File: config.mk
export PLATFORM = ihp-sg13g2
export DESIGN_NAME = ctrl_ringaddr_flat
export DESIGN_NICKNAME = d
export VERILOG_FILES = /design/src/rtl/ctrl_ringaddr_if.sv /design/src/rtl/ctrl_ringaddr.sv /design/src/flat_wrapper.sv
export SDC_FILE = /design/constraint.sdc
export NUM_CORES = 1
export LEC_CHECK = 0
export BUFFER_PORTS_ARGS = -buffer_cell sg13g2_buf_2
export CAP_MARGIN = 20
export CORE_MARGIN = 22
export CORE_UTILIZATION = 45
export DETAILED_ROUTE_END_ITERATION = 8
export GPL_TIMING_DRIVEN = 0
export PLACE_DENSITY = 0.77
export SYNTH_ARGS = -nofsm -noshare
export SYNTH_HDL_FRONTEND = slang
export SYNTH_SLANG_ARGS = --single-unit
File: constraint.sdc
create_clock -name clk -period 1.9 [get_ports clk]
set_clock_uncertainty 0.1 [all_clocks]
set_input_delay 0.38 -clock clk [delete_from_list [all_inputs] [get_ports clk]]
set_output_delay 0.38 -clock clk [all_outputs]
set_load 0.05 [all_outputs]
File: src/rtl/ctrl_ringaddr_if.sv
// Control/address bundle between a sequencer and ctrl_ringaddr.
// The master drives requests; the slave (ctrl_ringaddr) returns addresses and status.
interface ctrl_ringaddr_if #(
  parameter int WIDTH = 3,
  parameter int NCH   = 2
);
  localparam int CHW = (NCH > 1) ? $clog2(NCH) : 1;

  logic             en_init;
  logic             en_load;
  logic             new_smp;
  logic             out_smp;
  logic [CHW-1:0]   ch_sel;
  logic [WIDTH-1:0] result_reg;
  logic [WIDTH-1:0] error_reg;
  logic [WIDTH-1:0] ares;
  logic [WIDTH-1:0] aerr;
  logic             addr_vld;
  logic             clr_we;
  logic             busy;
  logic             ch_err;

  modport master (
    output en_init, en_load, new_smp, out_smp, ch_sel, result_reg, error_reg,
    input  ares, aerr, addr_vld, clr_we, busy, ch_err
  );

  modport slave (
    input  en_init, en_load, new_smp, out_smp, ch_sel, result_reg, error_reg,
    output ares, aerr, addr_vld, clr_we, busy, ch_err
  );
endinterface

File: src/rtl/ctrl_ringaddr.sv
// Per-channel ring-buffer address generator with a clear-sweep initialisation.
// All state updates on the falling edge of clk; rst_n is synchronous.
//
// state | meaning
// IDLE  | after reset, waits for en_init, no addresses issued
// INIT  | sweeps 0..DEPTH-1 with clr_we, clears every write pointer
// RUN   | tracks write pointers and issues tap/newest addresses on en_load
module ctrl_ringaddr #(
  parameter int WIDTH = 3,
  parameter int DEPTH = 8,
  parameter int NCH   = 2
) (
  input  logic           clk,
  input  logic           rst_n,
  ctrl_ringaddr_if.slave bus
);
  localparam logic [WIDTH:0] L_DEPTH = (WIDTH+1)'(DEPTH);
  localparam logic [WIDTH:0] L_LAST  = (WIDTH+1)'(DEPTH - 1);

  typedef enum logic [1:0] {
    IDLE = 2'd0,
    INIT = 2'd1,
    RUN  = 2'd2
  } state_t;

  state_t           r_state, w_state_nx;
  logic [WIDTH:0]   r_cnt, w_cnt_nx;
  logic [WIDTH:0]   r_wptr    [NCH];
  logic [WIDTH:0]   w_wptr_nx [NCH];
  logic [WIDTH-1:0] r_ares, w_ares_nx;
  logic [WIDTH-1:0] r_aerr, w_aerr_nx;
  logic             r_addr_vld, w_addr_vld_nx;
  logic             r_ch_err, w_ch_err_nx;

  logic             w_ch_ok;
  logic [WIDTH:0]   w_wsel;
  logic [WIDTH:0]   w_off;
  logic [WIDTH:0]   w_sum;
  logic [WIDTH-1:0] w_tap;
  logic [WIDTH:0]   w_inc;

  // Pointer arithmetic is done one bit wider so DEPTH = 2^WIDTH cannot overflow.
  always_comb begin
    w_ch_ok = (int'(bus.ch_sel) < NCH);
    w_wsel  = '0;
    for (int i = 0; i < NCH; i++) begin
      if (int'(bus.ch_sel) == i) w_wsel = r_wptr[i];
    end
    w_off = (int'(bus.result_reg) > DEPTH - 1) ? L_LAST : {1'b0, bus.result_reg};
    w_sum = w_wsel + L_DEPTH - w_off;
    w_tap = (w_sum >= L_DEPTH) ? WIDTH'(w_sum - L_DEPTH) : w_sum[WIDTH-1:0];
    w_inc = (w_wsel == L_LAST) ? '0 : w_wsel + 1'b1;
  end

  always_comb begin
    w_state_nx    = r_state;
    w_cnt_nx      = r_cnt;
    w_ares_nx     = r_ares;
    w_aerr_nx     = r_aerr;
    w_addr_vld_nx = 1'b0;
    w_ch_err_nx   = 1'b0;
    for (int i = 0; i < NCH; i++) w_wptr_nx[i] = r_wptr[i];

    if (bus.en_init) begin
      // Entering or restarting the sweep; a coincident load is dropped.
      w_state_nx = INIT;
      w_cnt_nx   = '0;
      w_ares_nx  = '0;
      w_aerr_nx  = '0;
      for (int i = 0; i < NCH; i++) w_wptr_nx[i] = '0;
    end else begin
      case (r_state)
        IDLE: ;
        INIT: begin
          for (int i = 0; i < NCH; i++) w_wptr_nx[i] = '0;
          if (r_cnt == L_LAST) begin
            w_state_nx = RUN;
          end else begin
            w_cnt_nx  = r_cnt + 1'b1;
            w_ares_nx = w_cnt_nx[WIDTH-1:0];
            w_aerr_nx = w_cnt_nx[WIDTH-1:0];
          end
        end
        RUN: begin
          if (bus.en_load || bus.new_smp) begin
            if (!w_ch_ok) begin
              w_ch_err_nx = 1'b1;
            end else begin
              if (bus.new_smp) begin
                for (int i = 0; i < NCH; i++) begin
                  if (int'(bus.ch_sel) == i) w_wptr_nx[i] = w_inc;
                end
              end
              if (bus.en_load) begin
                w_addr_vld_nx = 1'b1;
                w_ares_nx     = bus.out_smp ? w_wsel[WIDTH-1:0] : w_tap;
                w_aerr_nx     = bus.error_reg;
              end
            end
          end
        end
        default: w_state_nx = IDLE;
      endcase
    end
  end

  always_ff @(negedge clk) begin
    if (!rst_n) begin
      r_state    <= IDLE;
      r_cnt      <= '0;
      r_ares     <= '0;
      r_aerr     <= '0;
      r_addr_vld <= 1'b0;
      r_ch_err   <= 1'b0;
      for (int i = 0; i < NCH; i++) r_wptr[i] <= '0;
    end else begin
      r_state    <= w_state_nx;
      r_cnt      <= w_cnt_nx;
      r_ares     <= w_ares_nx;
      r_aerr     <= w_aerr_nx;
      r_addr_vld <= w_addr_vld_nx;
      r_ch_err   <= w_ch_err_nx;
      for (int i = 0; i < NCH; i++) r_wptr[i] <= w_wptr_nx[i];
    end
  end

  assign bus.ares     = r_ares;
  assign bus.aerr     = r_aerr;
  assign bus.addr_vld = r_addr_vld;
  assign bus.ch_err   = r_ch_err;
  assign bus.busy     = (r_state == INIT);
  assign bus.clr_we   = (r_state == INIT);
endmodule

File: src/flat_wrapper.sv
// flat-port wrapper written by rule: the top's interface ports become plain ports
module ctrl_ringaddr_flat 
#(
  parameter int WIDTH = 3,
  parameter int DEPTH = 8,
  parameter int NCH   = 2
)
  (clk, rst_n, bus_en_init, bus_en_load, bus_new_smp, bus_out_smp, bus_ch_sel, bus_result_reg, bus_error_reg, bus_ares, bus_aerr, bus_addr_vld, bus_clr_we, bus_busy, bus_ch_err);
  ctrl_ringaddr_if #(.WIDTH(WIDTH), .NCH(NCH)) bus_i ();
  input  logic clk;
  input  logic rst_n;
  input wire logic [$bits(bus_i.en_init)-1:0] bus_en_init;
  input wire logic [$bits(bus_i.en_load)-1:0] bus_en_load;
  input wire logic [$bits(bus_i.new_smp)-1:0] bus_new_smp;
  input wire logic [$bits(bus_i.out_smp)-1:0] bus_out_smp;
  input wire logic [$bits(bus_i.ch_sel)-1:0] bus_ch_sel;
  input wire logic [$bits(bus_i.result_reg)-1:0] bus_result_reg;
  input wire logic [$bits(bus_i.error_reg)-1:0] bus_error_reg;
  output wire logic [$bits(bus_i.ares)-1:0] bus_ares;
  output wire logic [$bits(bus_i.aerr)-1:0] bus_aerr;
  output wire logic [$bits(bus_i.addr_vld)-1:0] bus_addr_vld;
  output wire logic [$bits(bus_i.clr_we)-1:0] bus_clr_we;
  output wire logic [$bits(bus_i.busy)-1:0] bus_busy;
  output wire logic [$bits(bus_i.ch_err)-1:0] bus_ch_err;
  assign bus_i.en_init = bus_en_init;
  assign bus_i.en_load = bus_en_load;
  assign bus_i.new_smp = bus_new_smp;
  assign bus_i.out_smp = bus_out_smp;
  assign bus_i.ch_sel = bus_ch_sel;
  assign bus_i.result_reg = bus_result_reg;
  assign bus_i.error_reg = bus_error_reg;
  assign bus_ares = bus_i.ares;
  assign bus_aerr = bus_i.aerr;
  assign bus_addr_vld = bus_i.addr_vld;
  assign bus_clr_we = bus_i.clr_we;
  assign bus_busy = bus_i.busy;
  assign bus_ch_err = bus_i.ch_err;
  ctrl_ringaddr #(.WIDTH(WIDTH), .DEPTH(DEPTH), .NCH(NCH)) u_core (.clk(clk), .rst_n(rst_n), .bus(bus_i));
endmodule
==> key figures, run 1 <==
Outcome
  – Status: finished with violations
  – Failing checks: setup timing

Floorplanning
  – Initial Util: 0.462
  – Die W: 113 microns
  – Site row count: 18
  – Die Ht: 113 microns
  – CORE AREA: 4700 sq um
  – Tap Count: 0
  – Die Area: 12900 sq um
  – I/O pin count: 23

Run
  – MaxCap Viol Count: 0

Final layout
  – Most frequent cells in the layout: buf_1, inv_1, buf_2
  – P&R area growth vs syn: 55.8%
  – Nets: 259
  – Share of layout cells above drive strength 1: 0.290
  – Final Core Density: 0.720
  – Filler cell count: 205
  – Leading cell type in the layout, fill and taps excluded: buf_1
  – Number of diodes: 0

Power and ir drop
  – Max rail drop VDD: 4180 uV
  – Clock Power Share: 0.264
  – Sw power: 0.000229 W
  – Static Leak: 112 nW
  – Sequential share of power: 0.594
  – Switch share: 0.245
  – Tot Pwr: 0.000933 W
  – P_int: 0.000704 W
  – Power Dens Cells: 276 nW/um^2
  – Gate power share: 0.142

CTS
  – Cts bufs inserted: 5
  – CTS Root Cell: buf_2
  – Worst-path clk slew: 0.03 ns
  – H-tree depth: 2
  – CTS tree: built
  – Post-CTS Hold Fix Bufs: 0
  – # clock sinks: 19
  – Clk buf depth: 2
  – Clock Latency Late Sink: 0.23 ns

Yosys
  – Synth Instances: 139
  – Yosys top cell area share: 0.429
  – Predominant post-synthesis flop cell: dfrbpq_1
  – Cell area after synthesis: 2170 sq um
  – Synth top area cells: dfrbpq_1, a21oi_1, o21ai_1
  – Synth unique cells: 32
  – Area leader, netlist: dfrbpq_1
  – Post-synthesis register bit count: 19
  – Post-Syn Area per Cell: 15.6 sq um
  – Synth warn: 1
  – Sequential area share after synthesis: 0.429

Global routing
  – Global-route wire length before repair: 9400 microns
  – Antenna violations before repair: 0
  – Pin count of the biggest net entering global routing: 9
  – Overflow after GRT: 0
  – GRT Total Usage: 0.0681
  – Vias in the first global route: 1410

Timing
  – Fin. max-slew vios: 0
  – Relative slew slack: 0.868
  – Fin. Hold Viols: 0
  – Final setup fails: 20
  – Max-fanout violation count: 0
  – Final setup margin: -0.320 ns
  – Worst Tran Pin Value: 0.330 ns
  – RSZ-0062 raised after global routing: true

Routing
  – DRC viols: 0
  – Routed vias/inst: 5.62
  – DRT antenna net count: 0
  – Drt total wl: 5860 microns
  – First DRT Iteration DRCs: 150
  – First drt pass iteration count: 4
  – DR WL/cell: 23.9 microns
  – Vias after detailed routing: 1378

Critical path
  – Startpoint types: flop
  – Crit-path max cell delay: 0.18 ns
  – R2R setup slack: 0.20 ns
  – Critical Path Slowest Stage Cell: dfrbpq_2
  – Crit Path Max Fanout: 3
  – Worst R2R Path Depth: 16
  – Crit path top cell by count: buf_16
  – Reg2reg end: u_core.bus.ares[2]
  – CP Capture Type: primary output
  – Worst Path Class, Setup: flop to primary output
  – Crit path DAT: 1.74 ns
  – CP required: 1.42 ns
  – Worst Setup SP: u_core.r_state[1]
  – Cell Chain, Critical Path: nand2b_2 -> buf_2 -> inv_4 -> buf_16 -> buf_16
  – Worst setup path end: bus_clr_we
  – Reg2reg start: u_core.r_state[1]

Hold path
  – Hold Path Stages: 2
  – Worst hold path type: flop to flop

Place
  – Detailed placer's ending HPWL: 3240 microns
  – Routability congestion estimate: 0.522
  – Placement Setup Slack: -0.671 ns
  – Port bufs: 20
-- area by class of cell --
| type | count | area (sq um) | share of cell area |
|---|---|---|---|
| timing repair buffer | 65 | 806 | 0.238 |
| tie | 20 | 145 | 0.0429 |
| multi-input combinational | 100 | 1140 | 0.338 |
| sequential | 19 | 945 | 0.279 |
| buffer | 6 | 129 | 0.0381 |
| clock inverter | 20 | 109 | 0.0322 |
| clock buffer | 5 | 45.4 | 0.0134 |
| inverter | 10 | 59.9 | 0.0177 |
-- synthesized netlist by cell type (2+ instances only) --
master	n
inv_1	10
a21oi_1	11
o21ai_1	11
mux2_2	3
nor4_1	4
buf_1	4
nand3_1	5
and2_1	5
nor2b_1	4
a221oi_1	2
nand2_1	8
nor2_1	12
and3_1	3
nand2b_1	4
a22oi_1	2
nor3_1	6
xor2_1	2
xnor2_1	5
mux2_1	5
dfrbpq_1	19
nand3b_1	3
-- flip-flops by register name, summed over array words and instances, names as in the netlist --
signal and count:
u_core.r_wptr 6, u_core.r_cnt 4, u_core.bus.aerr 3, u_core.bus.ares 3
u_core.r_state 2, u_core.bus.addr_vld 1
-- logic make-up after synthesis --
logic type | after synthesis | synth area share
AND/OR/NAND/NOR | 58 | 0.247
AO/OA/AOI/OAI | 27 | 0.121
flip-flops | 19 | 0.429
buffers and inverters | 18 | 0.0802
multiplexers | 8 | 0.0693
XOR/XNOR | 7 | 0.0468
other | 2 | 0.00668
-- through the flow --
stage	hold WS [ns]	instances	TNS (ns)	cell area, sq um
CTS	0.227	250	-2.68	3380
finish	0.253	245	-2.29	3380
global route	0.290	245	-2.80	3380
floorplan	0.183	157	-2.16	2370
global placement	0.194	177	-3.77	2550
detailed placement	0.206	181	-6.95	2580
-- power groups by stage --
stage	sequential, W	clock [W]	combinational (W)
final	0.000554	0.000246	0.000133
after global routing	0.000553	0.000282	0.000143
after CTS	0.000554	0.000230	0.000127
after detailed placement	0.000557	0.0000448	0.0000844
after global placement	0.000556	0.0000448	0.0000811
after floorplan	0.000562	0.0000448	0.0000545
-- worst min path at each step --
| stage | startpoint | endpoint | slack (ns) |
|---|---|---|---|
| final | u_core.r_cnt[3] | u_core.r_cnt[3] | 0.25 |
| after global placement | u_core.bus.aerr[2] | u_core.bus.aerr[2] | 0.19 |
| after global routing | u_core.r_cnt[3] | u_core.r_cnt[3] | 0.29 |
| after CTS | u_core.r_cnt[3] | u_core.r_cnt[3] | 0.23 |
| after detailed placement | u_core.bus.aerr[0] | u_core.bus.aerr[0] | 0.21 |
| after floorplan | u_core.r_cnt[3] | u_core.r_cnt[3] | 0.18 |
-- repair_timing --
action | 4_1_cts | 5_1_grt
setup buffers | 46 | 5
resized for setup | 49 | 13
pin swaps | 4 | 7
endpoints found under the hold margin | 0 | 0
setup endpoints to repair | 24 | 24
-- critical path: cells and delay by family (launching register included) --
kind	cells	cell delay [ns]
buf+inv	4	0.28
flops	1	0.18
simple gates	1	0.11
-- routing by layer --
layer / wire (microns) / up-vias / track usage
Metal4: 405 / 0 / 0.0108
Metal1: - / 679 / -
Metal2: 3260 / 631 / 0.194
Metal5: 0 / - / 0
Metal3: 2190 / 68 / 0.0839
Power figures use the tool's default switching activity.
==> run 2, diff against run 1 <==
--- a/config.mk
+++ b/config.mk
@@ -5,13 +5,13 @@
 export SDC_FILE = /design/constraint.sdc
 export NUM_CORES = 1
 export LEC_CHECK = 0
-export BUFFER_PORTS_ARGS = -buffer_cell sg13g2_buf_2
 export CAP_MARGIN = 20
 export CORE_MARGIN = 22
 export CORE_UTILIZATION = 45
 export DETAILED_ROUTE_END_ITERATION = 8
+export DONT_BUFFER_PORTS = 1
 export GPL_TIMING_DRIVEN = 0
-export PLACE_DENSITY = 0.77
+export PLACE_DENSITY = 0.71
 export SYNTH_ARGS = -nofsm -noshare
 export SYNTH_HDL_FRONTEND = slang
 export SYNTH_SLANG_ARGS = --single-unit
==> run 2 against run 1 <==
The run still ends with setup timing unresolved; flip-flop and latch count did not move; final area decreased by 19%; final cell count shrank 20%; routed wire length shrank 24%; global-route usage decreased by 1.9 points; critical endpoint is now u_core.bus.ares[2].
==> key figures, run 2 (synthesis results as in run 1) <==
Timing
  – Worst Tran Pin Value: 0.302 ns
  – Final setup margin: -0.267 ns
  – Fin. max-slew vios: 0
  – Fin. Hold Viols: 0
  – Hold Slack: 0.216 ns
  – RSZ-0062 raised after global routing: true
  – Relative slew slack: 0.880
  – Max-fanout violation count: 0
  – Final setup fails: 16

Routing
  – First DRT Iteration DRCs: 55
  – DRC viols: 0
  – Drt total wl: 4430 microns
  – Routed vias/inst: 5.59
  – First drt pass iteration count: 4
  – DRT Metal2 WL: 2510 microns
  – Metal3 WL: 1770 microns
  – DR WL/cell: 22.5 microns
  – Routed wl Metal4: 147 microns
  – DRT antenna net count: 0
  – Vias after detailed routing: 1102

Final layout
  – Most frequent cells in the layout: inv_1, tiehi, buf_1
  – Final Core Density: 0.583
  – P&R area growth vs syn: 26.1%
  – Most flop-heavy register: u_core.r_wptr
  – Leading cell type in the layout, fill and taps excluded: inv_1
  – Nets: 211
  – Largest regs: u_core.r_wptr: 6 flops, u_core.r_cnt: 4 flops
  – Share of layout cells above drive strength 1: 0.178
  – Number of diodes: 0
  – Max FFs per register: 6

CTS
  – Clock Latency Late Sink: 0.23 ns
  – Cts bufs inserted: 5
  – Clk buf depth: 2
  – # clock sinks: 19
  – H-tree depth: 2
  – Post-CTS Hold Fix Bufs: 0
  – CTS Root Cell: buf_2
  – CTS tree: built
  – Worst-path clk slew: 0.03 ns

Global routing
  – GRT Total Usage: 0.0491
  – Global-route wire length before repair: 6780 microns
  – Antenna violations before repair: 0
  – Pin count of the biggest net entering global routing: 9
  – Overflow after GRT: 0
  – Vias in the first global route: 1088

Floorplanning
  – Die Area: 12900 sq um
  – Die Ht: 113 microns
  – Die W: 113 microns
  – Tap Count: 0
  – Site row count: 18
  – CORE AREA: 4700 sq um
  – Initial Util: 0.462
  – I/O pin count: 23

Outcome
  – Failing checks: setup timing
  – Status: finished with violations

Power and ir drop
  – Power Dens Cells: 318 nW/um^2
  – Max rail drop VDD: 2380 uV
  – Static Leak: 133 nW

Critical path
  – Worst Path Class, Setup: input port to flop
  – Crit Path Max Fanout: 6
  – CP required: 0.93 ns
  – Worst R2R Path Depth: 6
  – Crit path DAT: 1.20 ns
  – CP Capture Type: flop
  – Startpoint types: input port

Run
  – MaxCap Viol Count: 0

Place
  – Routability congestion estimate: 0.515
  – Port bufs: 0
  – Detailed placer's ending HPWL: 3080 microns

Hold path
  – Worst hold path type: flop to flop
  – Hold Path Stages: 2
-- run 2: cell count changes in the layout (fill, tap and decap cells not counted), moves of 2 or more --
cell and delta:
buf_16 -2, buf_1 -19, nand2_2 -2, buf_8 -10, buf_2 -18, a21oi_2 -3
nand2_1 +2, a21oi_1 +3
-- run 2: repair_timing --
action,in CTS,in global routing
pin swaps,2,6
setup buffers,8,6
gates resized for setup,14,6
setup endpoints to repair,19,18
-- run 2: critical path: stages --
cell    delay [ns]
buf_16        0.05
buf_16        0.06
mux2_2        0.22
nor3_2        0.08
or3_1         0.12
mux2_1        0.17
nor4_2        0.11
-- run 2: report_power, final --
group          switching (W)  total (W)  internal (W)
logic              0.0000411  0.0000759     0.0000348
registers         0.00000966   0.000560      0.000550
clock network       0.000151   0.000236     0.0000852
total               0.000201   0.000872      0.000670
-- run 2: through the flow --
| stage | area, sq um | TNS [ns] | setup WS, ns | power (W) | instances |
|---|---|---|---|---|---|
| after global placement | 2370 | -2.87 | -0.439 | 0.000669 | 157 |
| after floorplan | 2370 | -2.16 | -0.383 | 0.000661 | 157 |
| final | 2740 | -2.14 | -0.267 | 0.000872 | 197 |
| after detailed placement | 2400 | -6.00 | -0.652 | 0.000672 | 161 |
| after global routing | 2740 | -2.65 | -0.301 | 0.000904 | 197 |
| after CTS | 2690 | -2.18 | -0.311 | 0.000867 | 193 |
-- run 2: layout make-up --
cell class	count	area, sq um
clock inverter	20	109
timing repair buffer	17	192
tie	20	145
buffer	6	129
clock buffer	5	45.4
fill	273	1960
sequential	19	945
inverter	10	67.1
multi-input combinational	100	1110
-- run 2: path summary, 6_finish.rpt --
check	startpoint	endpoint	slack (ns)
worst max-delay path	bus_ch_sel	u_core.bus.ares[2]	-0.27
worst min-delay path	u_core.r_cnt[3]	u_core.r_cnt[3]	0.22
worst max register to register	u_core.r_cnt[0]	u_core.bus.ares[0]	0.54
worst min register to register	u_core.r_cnt[3]	u_core.r_cnt[3]	0.22
-- run 2: layer usage --
layer | up-vias | share of wire | track usage
Metal1 | 582 | - | -
Metal2 | 482 | 0.57 | 0.136
Metal3 | 38 | 0.40 | 0.0693
Metal4 | 0 | 0.033 | 0
Metal5 | - | 0 | 0
==> run 3, diff against run 2 <==
--- a/config.mk
+++ b/config.mk
@@ -11,7 +11,7 @@
 export DETAILED_ROUTE_END_ITERATION = 8
 export DONT_BUFFER_PORTS = 1
 export GPL_TIMING_DRIVEN = 0
-export PLACE_DENSITY = 0.71
+export REMOVE_ABC_BUFFERS = 1
 export SYNTH_ARGS = -nofsm -noshare
 export SYNTH_HDL_FRONTEND = slang
 export SYNTH_SLANG_ARGS = --single-unit
==> run 3 against run 2 <==
The flow still finishes with violations (setup timing); routed wire length shrank 11%; global-route usage down 0.41 points; utilization fell by 4.5 points; sequential share of layout area up 3.0 points; via count is 8.9% lower; worst hold slack got worse by 0.0039 ns; power is 3.3% lower; critical path depth shrank 5; final cell count fell by 4.6%; final area fell by 7.7%.
==> key figures, run 3 (synthesis results as in run 1) <==
Floorplanning
  – Die Ht: 113 microns
  – Die Area: 12900 sq um
  – Initial Util: 0.462
  – Die W: 113 microns
  – CORE AREA: 4700 sq um
  – Tap Count: 0
  – Site row count: 18
  – I/O pin count: 23

Final layout
  – Most flop-heavy register: u_core.r_wptr
  – Share of layout cells above drive strength 1: 0.154
  – P&R area growth vs syn: 16.4%
  – Leading cell type in the layout, fill and taps excluded: inv_1
  – Nets: 202
  – Area occupied by multi-input gates: 1090 sq um
  – Most frequent cells in the layout: inv_1, tiehi, buf_1
  – Number of diodes: 0
  – Sequential Area: 947 sq um
  – Largest regs: u_core.r_wptr: 6 flops, u_core.r_cnt: 4 flops
  – Filler cell count: 301
  – Max FFs per register: 6

CTS
  – # clock sinks: 19
  – Clock Latency Late Sink: 0.23 ns
  – Worst-path clk slew: 0.03 ns
  – CTS tree: built
  – H-tree depth: 2
  – Clk buf depth: 2
  – Post-CTS Hold Fix Bufs: 0
  – Cts bufs inserted: 5
  – CTS Root Cell: buf_2

Critical path
  – Reg2reg start: u_core.r_cnt[0]
  – Crit path DAT: 1.61 ns
  – R2R setup slack: 0.61 ns
  – Startpoint types: flop
  – Critical Path Slowest Stage Cell: dfrbpq_2
  – CP required: 1.42 ns
  – Worst R2R Path Depth: 5
  – Crit-path max cell delay: 0.18 ns
  – Worst Setup SP: u_core.r_state[1]
  – Reg2reg end: u_core.bus.ares[2]
  – CP Capture Type: primary output
  – Cell Chain, Critical Path: nand2b_2 -> inv_8
  – Crit Path Max Fanout: 7
  – Worst Path Class, Setup: flop to primary output

Routing
  – Routed vias/inst: 5.34
  – First drt pass iteration count: 4
  – DRC viols: 0
  – Drt total wl: 3950 microns
  – DRT antenna net count: 0
  – Vias after detailed routing: 1004
  – First DRT Iteration DRCs: 63
  – DR WL/cell: 21.0 microns

Global routing
  – GRT Total Usage: 0.0450
  – Overflow after GRT: 0
  – Vias in the first global route: 980
  – Global-route wire length before repair: 6060 microns
  – Antenna violations before repair: 0
  – Pin count of the biggest net entering global routing: 10

Outcome
  – Status: finished with violations
  – Failing checks: setup timing

Timing
  – Fin Setup TNS: -1.03 ns
  – Worst Tran Pin Value: 0.283 ns
  – Final setup margin: -0.188 ns
  – Relative slew slack: 0.887
  – RSZ-0062 raised after global routing: true
  – Max-fanout violation count: 0
  – Fin. Hold Viols: 0
  – Fin. max-slew vios: 0
  – Final setup fails: 15

Place
  – Port bufs: 0
  – Routability congestion estimate: 0.487
  – Detailed placer's ending HPWL: 2990 microns
  – Placement Setup Slack: -0.388 ns

Power and ir drop
  – Power Dens Cells: 334 nW/um^2
  – Static Leak: 139 nW
  – Max rail drop VDD: 2230 uV

Hold path
  – WHS Endpoint: u_core.r_cnt[3]
  – Hold Path Stages: 2
  – Worst hold path type: flop to flop
  – Min-delay src: u_core.r_cnt[3]

Run
  – MaxCap Viol Count: 0
[run 3: worst max-delay path by stage]
stage / slack (ns) / to / depth (start not counted)
after floorplan: -0.32 / u_core.bus.ares[2] / 5
after global placement: -0.39 / u_core.bus.ares[2] / 4
after detailed placement: -0.39 / u_core.bus.ares[2] / 5
after CTS: -0.27 / bus_clr_we / 3
after global routing: -0.24 / bus_clr_we / 2
final: -0.19 / bus_clr_we / 2
[run 3: cell type report]
class	count	area share
repair buffers	14	0.0474
tie cells	20	0.0574
clock buffers	5	0.0179
flip-flops and latches	19	0.375
multi-input cells	100	0.433
inverters	10	0.0266
clock inverters	20	0.0431
[run 3: metrics by stage]
step           cells  hold slack [ns]  instance area, sq um  utilization  power (W)
2_1_floorplan    150            0.183                  2190            -   0.000647
3_3_place_gp     150            0.196                  2190        0.466   0.000654
3_5_place_dp     155            0.206                  2230        0.473   0.000658
4_1_cts          187            0.215                  2500        0.532   0.000848
5_1_grt          188            0.244                  2530        0.537   0.000893
6_report         188            0.213                  2530        0.537   0.000843
[run 3: worst max-delay path: cells and delay by family, from the launching register on]
family,cells,cell delay [ns]
and+or+nand+nor,1,0.15
buffers and inverters,1,0.09
DFF,1,0.18
[run 3: per-layer routing]
metal,vias to the layer above,global-route usage,wire length [microns],part of all wire
Metal1,568,-,-,-
Metal2,424,0.121,2210,0.56
Metal3,12,0.0658,1680,0.43
Metal4,0,0.000384,56,0.014
Metal5,-,0,0,0
[run 3: power breakdown]
group          total (W)  switching [W]  internal (W)
logic          0.0000541      0.0000352     0.0000189
registers       0.000561     0.00000952      0.000551
clock network   0.000228       0.000143     0.0000849
[run 3: what timing repair did]
action | 4_1_cts | 5_1_grt
pin swaps | 2 | 2
gates resized for setup | 19 | 5
endpoints found under the setup margin | 15 | 17
setup buffers | 8 | 2
